--- src/rtl/pixel_pkg.sv ---
// Shared definitions for the pixel RAM loader and its companion stages.
package pixel_pkg;

    // Default geometry of the 4096x32 pixel RAM.
    localparam int unsigned PIX_W  = 8;
    localparam int unsigned LANES  = 4;
    localparam int unsigned ADDR_W = 12;
    localparam int unsigned LEN_W  = 15;

    // Byte-lane index within one RAM word.
    typedef logic [$clog2(LANES)-1:0] lane_t;

    // Loader sequencing states; fixed encodings keep the legacy state values.
    typedef enum logic [1:0] {
        IDLE = 2'd0,
        LOAD = 2'd1,
        PAD  = 2'd2,
        DONE = 2'd3
    } loader_state_t;

endpackage

--- src/rtl/lane_addr_ptr.sv ---
// Lane/word write pointer: lane steps every increment, word address steps
// when the lane rolls over from its last value, address wraps at the top.
module lane_addr_ptr #(
    parameter int unsigned ADDR_W = 12,
    parameter int unsigned LANE_W = 2
) (
    input  logic              clk,
    input  logic              rst,
    input  logic              clear,
    input  logic              inc,
    output logic [LANE_W-1:0] lane,
    output logic [ADDR_W-1:0] addr
);
    import pixel_pkg::*;

    // Pointer register: clear has priority over increment.
    always_ff @(posedge clk) begin
        if (rst || clear) begin
            lane <= '0;
            addr <= '0;
        end else if (inc) begin
            if (lane == '1) begin
                lane <= '0;
                addr <= addr + ADDR_W'(1);
            end else begin
                lane <= lane + LANE_W'(1);
            end
        end
    end

endmodule

--- src/rtl/pixel_loader.sv ---
// Pixel RAM loader: packs a valid/ready pixel stream into byte-lane writes,
// zero-pads a partial final word and pulses done once per frame.
module pixel_loader #(
    parameter int unsigned ADDR_W = pixel_pkg::ADDR_W,
    parameter int unsigned PIX_W  = pixel_pkg::PIX_W,
    parameter int unsigned LANES  = pixel_pkg::LANES,
    parameter int unsigned LEN_W  = pixel_pkg::LEN_W
) (
    input  logic                     clk,
    input  logic                     rst,
    input  logic                     start,
    input  logic [LEN_W-1:0]         frame_len,
    input  logic                     pix_valid,
    input  logic [PIX_W-1:0]         pix_data,
    output logic                     pix_ready,
    output logic                     ram_wr_en,
    output logic [ADDR_W-1:0]        ram_addr,
    output logic [$clog2(LANES)-1:0] ram_lane,
    output logic [PIX_W-1:0]         ram_wr_data,
    output logic                     busy,
    output logic                     done
);
    import pixel_pkg::*;

    localparam int unsigned       LANE_W    = $clog2(LANES);
    localparam int unsigned       MAX_FRAME = LANES << ADDR_W;
    localparam logic [LEN_W-1:0]  MAX_LEN   = LEN_W'(MAX_FRAME);
    localparam logic [LANE_W-1:0] LAST_LANE = LANE_W'(LANES - 1);

    loader_state_t     state;
    logic [LEN_W-1:0]  len_q;
    logic [LEN_W-1:0]  rcvd;
    logic [LEN_W-1:0]  len_clamped;
    logic [LANE_W-1:0] ptr_lane;
    logic [ADDR_W-1:0] ptr_addr;
    logic              ptr_clear;
    logic              ptr_inc;
    logic              xfer;
    logic              last_pix;

    // Handshake decode, frame length clamp and pointer controls.
    always_comb begin
        xfer        = pix_valid & pix_ready;
        last_pix    = (rcvd + LEN_W'(1)) == len_q;
        len_clamped = (frame_len > MAX_LEN) ? MAX_LEN : frame_len;
        ptr_clear   = (state == IDLE) && start;
        ptr_inc     = xfer || (state == PAD);
    end

    lane_addr_ptr #(
        .ADDR_W(ADDR_W),
        .LANE_W(LANE_W)
    ) u_ptr (
        .clk  (clk),
        .rst  (rst),
        .clear(ptr_clear),
        .inc  (ptr_inc),
        .lane (ptr_lane),
        .addr (ptr_addr)
    );

    // Frame sequencer and registered RAM-side outputs.
    // DONE covers the cycle the final write is presented; done/busy change on
    // leaving it. A zero-length frame has no write to wait for, so it pulses
    // done straight from IDLE, which keeps the pulse one cycle after start.
    always_ff @(posedge clk) begin
        if (rst) begin
            state       <= IDLE;
            len_q       <= '0;
            rcvd        <= '0;
            pix_ready   <= 1'b0;
            ram_wr_en   <= 1'b0;
            ram_addr    <= '0;
            ram_lane    <= '0;
            ram_wr_data <= '0;
            busy        <= 1'b0;
            done        <= 1'b0;
        end else begin
            ram_wr_en <= 1'b0;
            done      <= 1'b0;
            case (state)
                IDLE: begin
                    if (start) begin
                        len_q <= len_clamped;
                        rcvd  <= '0;
                        if (len_clamped == '0) begin
                            done <= 1'b1;
                        end else begin
                            state     <= LOAD;
                            pix_ready <= 1'b1;
                            busy      <= 1'b1;
                        end
                    end
                end
                LOAD: begin
                    if (xfer) begin
                        ram_wr_en   <= 1'b1;
                        ram_wr_data <= pix_data;
                        ram_addr    <= ptr_addr;
                        ram_lane    <= ptr_lane;
                        rcvd        <= rcvd + LEN_W'(1);
                        if (last_pix) begin
                            pix_ready <= 1'b0;
                            state     <= (ptr_lane == LAST_LANE) ? DONE : PAD;
                        end
                    end
                end
                PAD: begin
                    ram_wr_en   <= 1'b1;
                    ram_wr_data <= '0;
                    ram_addr    <= ptr_addr;
                    ram_lane    <= ptr_lane;
                    if (ptr_lane == LAST_LANE) begin
                        state <= DONE;
                    end
                end
                DONE: begin
                    state <= IDLE;
                    busy  <= 1'b0;
                    done  <= 1'b1;
                end
                default: begin
                    state     <= IDLE;
                    pix_ready <= 1'b0;
                    busy      <= 1'b0;
                end
            endcase
        end
    end

endmodule

--- config.mk ---
export PLATFORM = ihp-sg13g2
export DESIGN_NAME = pixel_loader
export DESIGN_NICKNAME = d
export VERILOG_FILES = /design/src/rtl/pixel_pkg.sv /design/src/rtl/lane_addr_ptr.sv /design/src/rtl/pixel_loader.sv
export SDC_FILE = /design/constraint.sdc
export NUM_CORES = 1
export LEC_CHECK = 0
export ABC_CLOCK_PERIOD_IN_PS = 1900
export BUFFER_PORTS_ARGS = -buffer_cell sg13g2_buf_2
export CAP_MARGIN = 10
export CORE_UTILIZATION = 25
export DETAILED_ROUTE_END_ITERATION = 8
export GPL_TIMING_DRIVEN = 0
export MAX_ROUTING_LAYER = Metal4
export PLACE_DENSITY = 0.47
export SKIP_LAST_GASP = 1
export SLEW_MARGIN = 25
export SYNTH_ARGS = -nofsm -noshare
export SYNTH_HDL_FRONTEND = slang
export SYNTH_SLANG_ARGS = --single-unit
--- constraint.sdc ---
create_clock -name clk -period 1.9 [get_ports clk]
set_input_delay 0.38 -clock clk [delete_from_list [all_inputs] [get_ports clk]]
set_output_delay 0.38 -clock clk [all_outputs]
set_load 0.03 [all_outputs]
==> After elaboration in Yosys (flattened, before gate mapping) <==
Cells that the tools add are included.
{ "word_totals": {"register_bits": 72, "elab_cells": 71, "out_inout_bits": 26} }
{ "classes": {"bitwise": 1, "reduce_logical": 15, "n_mux": 29, "n_eq_ne": 10, "add_sub_neg": 3, "magnitude_cmp": 1} }
{ "ops": {"columns": ["operator", "n"], "rows": [
  ["15-bit 2-to-1 mux", 3],
  ["15-bit one-hot mux with 2 select lines", 1],
  ["12-bit one-hot mux with 2 select lines", 1],
  ["8-bit one-hot mux with 2 select lines", 1],
  ["15-bit by 1-bit adder with 15-bit output (second input constant)", 1],
  ["15-bit == test", 1],
  ["15-bit > comparator (second input constant)", 1],
  ["15-bit zero test", 1],
  ["2-bit 2-to-1 mux", 7],
  ["12-bit by 1-bit adder with 12-bit output (second input constant)", 1],
  ["12-bit 2-to-1 mux", 1],
  ["5-bit AND reduction", 2],
  ["1-bit 2-to-1 mux", 8],
  ["8-bit 2-to-1 mux", 1],
  ["2-bit inequality test (second input constant)", 4],
  ["1-bit one-hot mux with 2 select lines", 4],
  ["2-bit one-hot mux with 4 select lines", 1],
  ["2-bit == test (second input constant)", 3],
  ["2-bit AND reduction", 3],
  ["3-bit AND reduction", 2],
  ["2-bit nonzero test", 3],
  ["2-bit one-hot mux with 2 select lines", 1],
  ["2-bit by 1-bit adder with 2-bit output (second input constant)", 1],
  ["2-bit by 1-bit == test with 1-bit output (second input constant)", 1],
  ["other kinds (5)", 6]
]} }

==> Longest topological paths before layout <==
Gate-level depths: netlist of the first run.
{ "logic_depth": {"word_depth": 6, "ltp_mapped": 9, "ltp_nobuf": 6} }

==> Cells and area by module <==
Synthesis of the first run repeated with hierarchy kept, for this count alone.
{ "hier_totals": {"hier_cells": 444, "hier_area_um2": 7079.4} }
{ "by_module_without_submodules": {"columns": ["module", "n_inst", "seq_area_each_um2", "area_per_inst_um2", "cells_each"], "rows": [
  ["pixel_loader", 1, 2841.4, 5733.2, 366],
  ["lane_addr_ptr", 1, 685.8, 1346.3, 78]
]} }

==> Worst setup path after synthesis of the first run <==
Ideal clock, no wire load.
{ "synth_timing": {"path_kind": "register to register", "start": "register rcvd[3]", "end": "register state[1]", "setup_slack_ns": 0.518, "path_stages_with_launch": 7, "path_buffers": 0, "required_ns": 1.783, "setup_time_ns": 0.117, "arrival_time_ns": 1.265, "path_cell_list": "dfrbpq_1 > nand3_1 > nor4_2 > mux2_1 > a22oi_1 > and4_1 > a21o_1"} }
{ "synth_between": {"elab_chain_len": 4} }
{ "synth_rtl": {"columns": ["item", "line_no", "text"], "rows": [
  ["from (decl)", "pixel_loader.sv:32", "logic [LEN_W-1:0] rcvd;"],
  ["from (signal assigned)", "pixel_loader.sv:101", "rcvd <= rcvd + LEN_W'(1);"],
  ["15-bit by 1-bit adder with 15-bit output", "pixel_loader.sv:44", "last_pix = (rcvd + LEN_W'(1)) == len_q;"],
  ["15-bit == test", "pixel_loader.sv:44", null],
  ["2-bit inequality test (no line)", null, null],
  ["5-bit AND reduction (no line)", null, null],
  ["to (signal assigned)", "pixel_loader.sv:104", "state <= (ptr_lane == LAST_LANE) ? DONE : PAD;"],
  ["to (decl)", "pixel_loader.sv:30", "loader_state_t state;"]
]} }
Every way passes these cells.
A chain may end at the register's enable or synchronous reset.

==> Worst setup path in the final report of the first run <==
{ "layout_timing": {"start": "register rcvd[0]", "end": "register state[1]"} }
Same word-level chain as after synthesis.

==> results of run 1 <==
cell type report:
cell class / instances / area share
tie: 72 / 0.0592
clock inverter: 8 / 0.00494
multi-input combinational: 312 / 0.346
buffer: 22 / 0.0218
sequential: 72 / 0.400
clock buffer: 17 / 0.0849
timing repair buffer: 72 / 0.0699
inverter: 21 / 0.0130
sequential cells by signal, summed over array words and instances, names as in the netlist:
name	flops
rcvd	15
u_ptr.addr	12
ram_lane	2
pix_ready	1
ram_wr_en	1
state	2
ram_wr_data	8
busy	1
ram_addr	12
len_q	15
done	1
u_ptr.lane	2
Yosys cell counts, drive strengths merged (4+ instances only):
cell,n
nor2b,4
nand2b,6
nand3b,13
dfrbpq,72
and4,5
and3,4
xnor2,18
o21ai,18
nand3,26
nor4,9
buf,22
nor3,11
nand4,6
xor2,13
a22oi,14
inv,21
a21oi,53
nor2,38
nand2,55
and2,9
kinds of logic (layout without fill, tap and decap cells):
group | after synthesis | count (layout) | synth area share
compound gates | 88 | 88 | 0.121
other cells | 1 | 72 | 0.00105
buf+inv | 43 | 140 | 0.0445
mux | 3 | 3 | 0.00789
xor+xnor | 31 | 31 | 0.0652
simple gates | 190 | 190 | 0.249
flops | 72 | 72 | 0.511
worst max-delay path, cell delays in order (launching register included):
cell,delay [ns]
dfrbpq_1,0.18
buf_8,0.07
buf_1,0.15
nand3_1,0.11
buf_4,0.12
nor4_2,0.30
mux2_1,0.24
a22oi_1,0.09
and4_1,0.23
a21o_1,0.13
power breakdown:
group	total, mW	switching (mW)	internal, mW
logic	0.164	0.106	0.0583
clock network	1.81	0.538	1.27
registers	2.09	0.0110	2.08
total	4.07	0.654	3.41
worst paths after layout:
| check | endpoint | depth (start not counted) |
|---|---|---|
| worst max-delay path | state[1] | 9 |
| worst min-delay path | ram_wr_data[0] | 3 |
| worst max register to register | state[1] | 9 |
| worst min register to register | ram_addr[10] | 2 |
per-layer routing:
metal / up-vias / track usage
Metal4: 0 / 0.000221
Metal1: 1795 / -
Metal5: - / -
Metal2: 1510 / 0.130
Metal3: 35 / 0.0895
==> summary.md, run 1 <==
| Metric | Value |
|---|---|
| Cell variety after synth | `31` |
| Filler cells | `1821` |
| Pre-CTS setup slack | `0.0694 ns` |
| Status | `complete, but fails checks` |
| Cts bufs inserted | `17` |
| Antenna cells | `0` |
| Die footprint | `40400 um2` |
| Pins over their fanout limit | `1` |
| Chip Width | `201 um` |
| Post-CTS Setup Bufs | `0` |
| Worst Path Max Fanout | `8` |
| Worst r2r src | `rcvd[0]` |
| Normalized max-slew margin | `0.866` |
| Drt first-iter violations | `166` |
| H-tree depth | `4` |
| Hold Violations, Final | `0` |
| Hold WS | `0.253 ns` |
| Post-Syn Area | `6900 um2` |
| CTS max path bufs | `2` |
| Failing checks | `fanout limit` |
| Number of max-cap violations | `0` |
| Routed WL per cell | `25.8 um` |
| Tap cells | `0` |
| Crit path kind | `reg2reg` |
| Port bufs | `52` |
| Io pins | `53` |
| DRT Metal2 WL | `8270 um` |
| Synth top area share | `0.511` |
| Max-slew violation count | `0` |
| Top layer in use | `Metal4` |
| Setup crit end kind | `flip-flop` |
| VDD IR max | `8.86 mV` |
| Worst Max-Slew Pin Slew | `0.335 ns` |
| Area grow syn2layout | `27.9%` |
| Layout Utilization | `0.328` |
| Vias in the first global route | `3597` |
| Post-CTS resize count | `0` |
| Fin cells | `596` |
| Fin nets | `617` |
| Hold WC Path Type | `in2reg` |
| Critical Path RT | `2.08 ns` |
| RePlAce Congestion | `0.585` |
| Metal3 wire len | `6980 um` |
| Fin Setup TNS | `0 ns` |
| DR WL Metal4 | `125 um` |
| Root Driver | `buf_8` |
| Clock Skew | `0.0107 ns` |
| Post-DP HPWL | `12300 um` |
| Grt ovf | `0` |
| Power density cells | `461 nW/um2` |
| Final WS setup | `0.168 ns` |
| Vias | `3340` |
| Syn_area_per_cell | `16.1 um2` |
| Leakage power | `1160 nW` |
| Clock sink total | `72` |
| Gr usage total | `0.0745` |
| Yosys warns | `1` |
| Setup violators final | `0` |
| Fin crit share | `0.912` |
| First-pass GRT wire length | `23900 um` |
| Sequential cell area fraction in the yosys report | `0.511` |
| Hold wc startpoint | `pix_data[0]` |
| Seq. cell area | `3530 um2` |
| Hold-fix buffers at CTS | `0` |
| Antenna violations before repair | `0` |
| Clk Latency, worst-skew pair | `0.30 ns` |
| Cell taking the most area after synthesis | `dfrbpq_1` |
| Final instance area | `8820 um2` |
| # rows | `43` |
| Mapped Cells | `428` |
| Core area | `26900 um2` |
| Clock transition at path regs | `0.03 ns` |
| Worst reg-to-reg setup slack | `0.17 ns` |
| Most frequent cells in the layout | `dfrbpq_1 (72), tiehi (72), nand2_1 (55), a21oi_1 (53), buf_2 (53)` |
| #FFs+latches synth | `72` |
| Via/cell ratio | `5.60` |
| Layout cell share with drive strength beyond 1 | `0.131` |
| Vert. Die Dim | `201 um` |
| Drc violations | `0` |
| Final Critical Period | `1.73 ns` |
| Largest net degree at the start of global routing | `17` |
| Crit path launch type | `flip-flop` |
| DRT Wirelength | `15400 um` |
| Final ANT Viol Nets | `0` |
| Area of the multi-input gates | `3060 um2` |
| RSZ-0062 raised after global routing | `false` |
| Final Power | `4.07 mW` |
| Synth area leaders | `dfrbpq_1 (51%), a21oi_1 (7.0%), nand2_1 (5.8%), nor2_1 (4.0%), xnor2_1 (3.8%)` |
| Cell Count Post-Placement | `571` |
| DRT Pass-1 Iters | `4` |
| TritonCTS clock tree | `built` |
| DP Area | `8030 um2` |
| Initial Utilization | `0.256` |
| CP startpoint | `rcvd[0]` |
| Synth Flop Type | `dfrbpq_1` |
| WP data arrival | `1.91 ns` |
| F_max | `0.577 GHz` |
(Power assumes the default switching activity.)
==> run 2, diff against run 1 <==
--- a/config.mk
+++ b/config.mk
@@ -13,8 +13,10 @@
 export GPL_TIMING_DRIVEN = 0
 export MAX_ROUTING_LAYER = Metal4
 export PLACE_DENSITY = 0.47
+export SKIP_CTS_REPAIR_TIMING = 1
 export SKIP_LAST_GASP = 1
 export SLEW_MARGIN = 25
 export SYNTH_ARGS = -nofsm -noshare
 export SYNTH_HDL_FRONTEND = slang
+export SYNTH_HIERARCHICAL = 1
 export SYNTH_SLANG_ARGS = --single-unit
==> run 2 against run 1 <==
  * The flow still finishes with violations (fanout limit)
  * Global-route usage grew 0.095 points
  * Sequential share of layout area decreased by 1.0 points
  * Combinational power is 9% higher
  * Setup slack worse by 0.016 ns
  * Maximum frequency is 0.90% lower
  * Sequential power about the same
  * Final cell count rose by 3.4%
  * Flip-flop and latch count is the same
  * Register-to-register slack got worse by 0.02 ns
  * Critical endpoint unchanged
  * Largest cell class unchanged
==> summary.md, run 2 <==
| Metric | Value |
|---|---|
| Tap cells | `0 (unchanged)` |
| Fin cells | `616 (+3.4%)` |
| DP Area | `8230 um2 (+2.4%)` |
| Fin crit share | `0.920 (+0.00826)` |
| Worst Path Max Fanout | `8 (unchanged)` |
| Initial Utilization | `0.253 (-0.00291)` |
| RSZ-0062 raised after global routing | `false` |
| Cts bufs inserted | `17 (unchanged)` |
| Antenna violations before repair | `0 (unchanged)` |
| Failing checks | `fanout limit` |
| Worst reg-to-reg setup slack | `0.15 ns (-0.02 ns)` |
| Root Driver | `buf_8` |
| Area grow syn2layout | `28.0% (about the same)` |
| Layout Utilization | `0.324 (-0.00352)` |
| Final ANT Viol Nets | `0 (unchanged)` |
| Pre-CTS setup slack | `-0.177 ns (-0.246 ns)` |
| Core area | `27900 um2 (+3.8%)` |
| DRT Wirelength | `15900 um (+3.4%)` |
| H-tree depth | `4 (unchanged)` |
| Most frequent cells in the layout | `dfrbpq_1 (72), tiehi (72), nand2_1 (61), buf_2 (57), a21oi_1 (53)` |
| Normalized max-slew margin | `0.881 (+0.0147)` |
| RePlAce Congestion | `0.582 (-0.55%)` |
| Crit path kind | `reg2reg` |
| Biggest registers after layout | `len_q x15, rcvd x15` |
| Grt ovf | `0 (unchanged)` |
| Io pins | `53 (unchanged)` |
| Vias | `3491 (+4.5%)` |
| Layout cell share with drive strength beyond 1 | `0.146 (+0.0152)` |
| Drc violations | `0 (unchanged)` |
| F_max | `0.572 GHz (-0.90%)` |
| Simple-gate share of the synthesized area | `0.278 (+0.0285)` |
| Family with the most delay on the worst path | `buffers and inverters` |
| Filler cells | `1844 (+1.3%)` |
| Cell variety after synth | `32 (+3.2%)` |
| Via/cell ratio | `5.67 (+1.1%)` |
| Fin Setup TNS | `0 ns (unchanged)` |
| Drt first-iter violations | `177 (+6.6%)` |
| Die footprint | `41300 um2 (+2.2%)` |
| Syn_area_per_cell | `15.9 um2 (-1.1%)` |
| Setup crit end kind | `flip-flop` |
| Sequential cell area fraction in the yosys report | `0.498 (-0.0131)` |
| Cell Count Post-Placement | `589 (+3.2%)` |
| First-pass GRT wire length | `24800 um (+3.9%)` |
| Cell taking the most area after synthesis | `dfrbpq_1` |
| Clock sink total | `72 (unchanged)` |
| Clock Skew | `0.0180 ns (+0.00726 ns)` |
| WP data arrival | `1.94 ns (+0.03 ns)` |
| Pins over their fanout limit | `1 (unchanged)` |
| Hold WS | `0.258 ns (+0.00514 ns)` |
| Antenna cells | `0 (unchanged)` |
| Crit path launch type | `flip-flop` |
| # rows | `44 (+2.3%)` |
| CTS max path bufs | `2 (unchanged)` |
| Crit path cell chain | `buf_4 -> buf_2 -> nand3_1 -> buf_4 -> buf_1 -> nor3_1 -> xnor2_1 -> nand2_1 -> nor4_2 -> buf_2 -> a21o_1` |
| Worst Max-Slew Pin Slew | `0.298 ns (-0.0368 ns)` |
| Yosys warns | `4 (+3)` |
| Setup violators final | `0 (unchanged)` |
| Clk Latency, worst-skew pair | `0.31 ns (about the same)` |
| Chip Width | `203 um (+1.1%)` |
| Vert. Die Dim | `203 um (+1.1%)` |
| Critical-path top delay cell | `nor3_1` |
| Hold WC Path Type | `in2reg` |
| Synth area leaders | `dfrbpq_1 (50%), a21oi_1 (6.8%), nand2_1 (6.6%), nor2_1 (4.5%), nand3b_1 (3.2%)` |
| Fin nets | `637 (+3.2%)` |
| Vias in the first global route | `3569 (-0.78%)` |
| Post-synthesis compound-gate area fraction | `0.120 (-0.000513)` |
| Largest family of logic cells by synthesized area | `simple AND/OR/NAND/NOR gates` |
| Leakage power | `1220 nW (+5.1%)` |
| Clock transition at path regs | `0.03 ns (about the same)` |
| Routed WL per cell | `25.8 um (about the same)` |
| Max-slew violation count | `0 (unchanged)` |
| Post-synthesis mux area share | `0.0205 (+0.0126)` |
| Post-synthesis xor/xnor area fraction | `0.0410 (-0.0242)` |
| Mapped Cells | `444 (+3.7%)` |
| Post-synth top cells | `dfrbpq_1 (72), nand2_1 (64), a21oi_1 (53)` |
| VDD IR max | `25.8 mV (+190%)` |
| Final instance area | `9060 um2 (+2.7%)` |
| #FFs+latches synth | `72 (unchanged)` |
| Post-Syn Area | `7080 um2 (+2.6%)` |
| Power density cells | `450 nW/um2 (-2.3%)` |
| Status | `complete, but fails checks` |
| Synth Flop Type | `dfrbpq_1` |
| Final Critical Period | `1.75 ns (+0.0157 ns)` |
| Post-DP HPWL | `12800 um (+4.0%)` |
| Gr usage total | `0.0755 (+0.000952)` |
| Number of max-cap violations | `0 (unchanged)` |
| Most common cell in the netlist | `dfrbpq_1` |
| CP max stage delay | `0.19 ns (-0.11 ns)` |
| Hold Violations, Final | `0 (unchanged)` |
| Synth top area share | `0.498 (-0.0131)` |
| Final WS setup | `0.152 ns (-0.0157 ns)` |
| Port bufs | `52 (unchanged)` |
| Largest net degree at the start of global routing | `17 (unchanged)` |
| Final Power | `4.08 mW (+0.30%)` |
| Critical Path RT | `2.09 ns (about the same)` |
| CP Buf/Inv Count | `5 (+2)` |
| DRT Pass-1 Iters | `4 (unchanged)` |
| TritonCTS clock tree | `built` |
==> run 2: changes by cell type in the layout (fill, tap and decap cells not counted), sizes merged, moves of 6 or more <==
cell	change
buf	+10
nand2	+9
nor2	+6
xnor2	-7
inv	-13
==> run 2: kinds of logic after synthesis <==
group,after synthesis
buffers and inverters,35
XOR/XNOR,20
multiplexers,8
AO/OA/AOI/OAI,89
AND/OR/NAND/NOR,218
other,2
flip-flops,72
==> run 2: worst reg2reg max path: cells and delay by family, from the launching register on <==
family	cells	stage delay [ns]
buf+inv	5	0.63
simple gates	4	0.57
flops	1	0.17
xor+xnor	1	0.13
compound gates	1	0.11
==> run 2: worst paths after layout <==
path          startpoint        endpoint  depth (start not counted)
max reg2reg      rcvd[0]        state[1]                         11
min          pix_data[2]  ram_wr_data[2]                          3
max              rcvd[0]        state[1]                         11
min reg2reg  ram_addr[9]     ram_addr[9]                          2
==> run 2: area by class of cell <==
| cell class | count | area [um2] | share of cell area |
|---|---|---|---|
| Sequential cell | 72 | 3530 | 0.389 |
| Buffer | 27 | 241 | 0.0266 |
| Clock buffer | 17 | 749 | 0.0827 |
| Tie cell | 72 | 523 | 0.0577 |
| Multi-Input combinational cell | 335 | 3270 | 0.361 |
| Inverter | 8 | 43.5 | 0.00481 |
| Clock inverter | 8 | 43.5 | 0.00481 |
| Timing Repair Buffer | 77 | 662 | 0.0731 |
==> run 2: where the power goes <==
part,internal [mW],total [mW],switching [mW]
clock network,1.27,1.81,0.535
registers,2.08,2.09,0.0118
logic,0.0616,0.178,0.116
total,3.41,4.08,0.662
==> run 2: layer usage <==
metal	global-route usage	routed length (um)
Metal5	-	0
Metal3	0.0715	5790
Metal2	0.155	9670
Metal4	0.00151	431
==> run 3, diff against run 2 <==
--- a/config.mk
+++ b/config.mk
@@ -11,7 +11,6 @@
 export CORE_UTILIZATION = 25
 export DETAILED_ROUTE_END_ITERATION = 8
 export GPL_TIMING_DRIVEN = 0
-export MAX_ROUTING_LAYER = Metal4
 export PLACE_DENSITY = 0.47
 export SKIP_CTS_REPAIR_TIMING = 1
 export SKIP_LAST_GASP = 1
==> run 3 against run 2 <==
  * Die area did not move
  * Clock skew shrank 0.0037 ns
  * Sequential share of layout area unchanged
  * Combinational power hardly changed
  * Power decreased by 0.10%
  * The run still ends with fanout limit unresolved
  * Routed wire length is 0.13% lower
  * Sequential power barely moved
  * Final cell count is the same
  * Register-to-register slack is essentially flat
==> summary.md, run 3 (synthesis results as in run 2) <==
| Metric | Value |
|---|---|
| Normalized max-slew margin | `0.884 (+0.00321)` |
| Chip Width | `203 um (unchanged)` |
| Status | `complete, but fails checks` |
| Number of max-cap violations | `0 (unchanged)` |
| Fin cells | `616 (unchanged)` |
| Initial Utilization | `0.253 (unchanged)` |
| Metal3 wire len | `5800 um (+0.12%)` |
| Root Driver | `buf_8` |
| Drc violations | `0 (unchanged)` |
| Gr usage total | `0.0545 (-0.0210)` |
| Vias | `3484 (-0.20%)` |
| Net Sw Power | `0.659 mW (-0.50%)` |
| Biggest registers after layout | `len_q x15, rcvd x15` |
| Largest net degree at the start of global routing | `17 (unchanged)` |
| Crit path launch type | `flip-flop` |
| Area grow syn2layout | `28.0% (unchanged)` |
| Final Critical Period | `1.75 ns (-0.00150 ns)` |
| DR WL Metal4 | `365 um (-15%)` |
| Hold WC Path Type | `in2reg` |
| Io pins | `53 (unchanged)` |
| Clock sink total | `72 (unchanged)` |
| Port bufs | `52 (unchanged)` |
| Hold WS | `0.255 ns (-0.00341 ns)` |
| Most frequent cells in the layout | `dfrbpq_1 (72), tiehi (72), nand2_1 (61), buf_2 (57), a21oi_1 (53)` |
| H-tree depth | `4 (unchanged)` |
| Setup violators final | `0 (unchanged)` |
| Final ANT Viol Nets | `0 (unchanged)` |
| Layout cell share with drive strength beyond 1 | `0.146 (unchanged)` |
| RePlAce Congestion | `0.473 (-19%)` |
| Clock power share | `0.443 (about the same)` |
| Max-slew violation count | `0 (unchanged)` |
| Post-DP HPWL | `12800 um (unchanged)` |
| First-pass GRT wire length | `24800 um (-0.12%)` |
| DRT Pass-1 Iters | `6 (+2)` |
| Hold Violations, Final | `0 (unchanged)` |
| Core area | `27900 um2 (unchanged)` |
| Routed WL per cell | `25.8 um (-0.13%)` |
| Cell Count Post-Placement | `589 (unchanged)` |
| Tap cells | `0 (unchanged)` |
| DRT Metal2 WL | `9710 um (+0.40%)` |
| Sequential Power Share | `0.513 (about the same)` |
| Pins over their fanout limit | `1 (unchanged)` |
| Grt ovf | `0 (unchanged)` |
| Final Power | `4.07 mW (-0.10%)` |
| Failing checks | `fanout limit` |
| Clk Latency, worst-skew pair | `0.31 ns (about the same)` |
| VDD IR max | `25.7 mV (-0.69%)` |
| CTS max path bufs | `2 (unchanged)` |
| TritonCTS clock tree | `built` |
| Via/cell ratio | `5.66 (-0.20%)` |
| DRT Wirelength | `15900 um (-0.13%)` |
| WP data arrival | `1.93 ns (about the same)` |
| # rows | `44 (unchanged)` |
| Top layer in use | `Metal4` |
| Critical Path RT | `2.08 ns (about the same)` |
| Comb power frac | `0.044 (about the same)` |
| Crit path kind | `reg2reg` |
| Vias in the first global route | `3539 (-0.84%)` |
| Final instance area | `9060 um2 (unchanged)` |
| Setup crit end kind | `flip-flop` |
| Leakage power | `1220 nW (unchanged)` |
| Die footprint | `41300 um2 (unchanged)` |
| DP Area | `8230 um2 (unchanged)` |
| Antenna violations before repair | `0 (unchanged)` |
| Fin nets | `637 (unchanged)` |
| Fin crit share | `0.919 (about the same)` |
| Clock Skew | `0.0143 ns (-0.00372 ns)` |
| Cts bufs inserted | `17 (unchanged)` |
| Switching share of power | `0.162 (-0.000644)` |
| Antenna cells | `0 (unchanged)` |
| Clock transition at path regs | `0.03 ns (about the same)` |
| Worst Path Max Fanout | `8 (unchanged)` |
| Power density cells | `450 nW/um2 (-0.10%)` |
| Drt first-iter violations | `155 (-12%)` |
| Vert. Die Dim | `203 um (unchanged)` |
| Worst Max-Slew Pin Slew | `0.290 ns (-0.00806 ns)` |
| F_max | `0.573 GHz (about the same)` |
| Int Pwr | `3.41 mW (about the same)` |
==> run 3: cell counts in the layout (fill, tap and decap cells not counted) <==
Identical to the previous run, type by type.
==> run 3: worst max-delay path: stages (launching register included) <==
cell,delay [ns]
dfrbpq_1,0.17
buf_4,0.09
buf_2,0.13
nand3_1,0.15
buf_4,0.12
buf_1,0.17
nor3_1,0.19
xnor2_1,0.13
nand2_1,0.09
nor4_2,0.14
buf_2,0.12
a21o_1,0.10
==> run 3: layer usage <==
layer | track usage | vias to the layer above
Metal5 | 0 | -
Metal3 | 0.0719 | 54
Metal4 | 0.00151 | 0
Metal1 | - | 1871
Metal2 | 0.154 | 1559
==> run 3: metrics by stage <==
step,util,setup WS (ns),TNS (ns)
CTS,0.323,0.00140,0
global route,0.324,-0.000557,-0.000557
floorplan,-,0.308,0
global placement,0.288,-0.208,-1.31
detailed placement,0.294,-0.177,-0.717
finish,0.324,0.153,0
==> run 3: layout make-up <==
| class | count | area, um2 |
|---|---|---|
| Fill cell | 1844 | 18900 |
| Sequential cell | 72 | 3530 |
| Multi-Input combinational cell | 335 | 3270 |
| Clock buffer | 17 | 749 |
| Timing Repair Buffer | 77 | 662 |
| Tie cell | 72 | 523 |
| Buffer | 27 | 241 |
| Clock inverter | 8 | 43.5 |
| Inverter | 8 | 43.5 |
==> run 3: power by group through the flow <==
stage	Combinational, mW	Sequential [mW]	Clock, mW
2_1_floorplan	0.0967	2.11	0
3_3_place_gp	0.164	2.11	0
3_5_place_dp	0.176	2.11	0
4_1_cts	0.177	2.09	1.85
5_1_grt	0.201	2.09	1.94
6_report	0.177	2.09	1.80
==> run 3: final timing paths <==
| path | depth (start not counted) | slack, ns | from | to |
|---|---|---|---|---|
| worst max-delay path | 11 | 0.15 | rcvd[0] | state[1] |
| worst min-delay path | 3 | 0.25 | pix_data[4] | ram_wr_data[4] |
| worst max register to register | 11 | 0.15 | rcvd[0] | state[1] |
| worst min register to register | 2 | 0.30 | ram_addr[9] | ram_addr[9] |
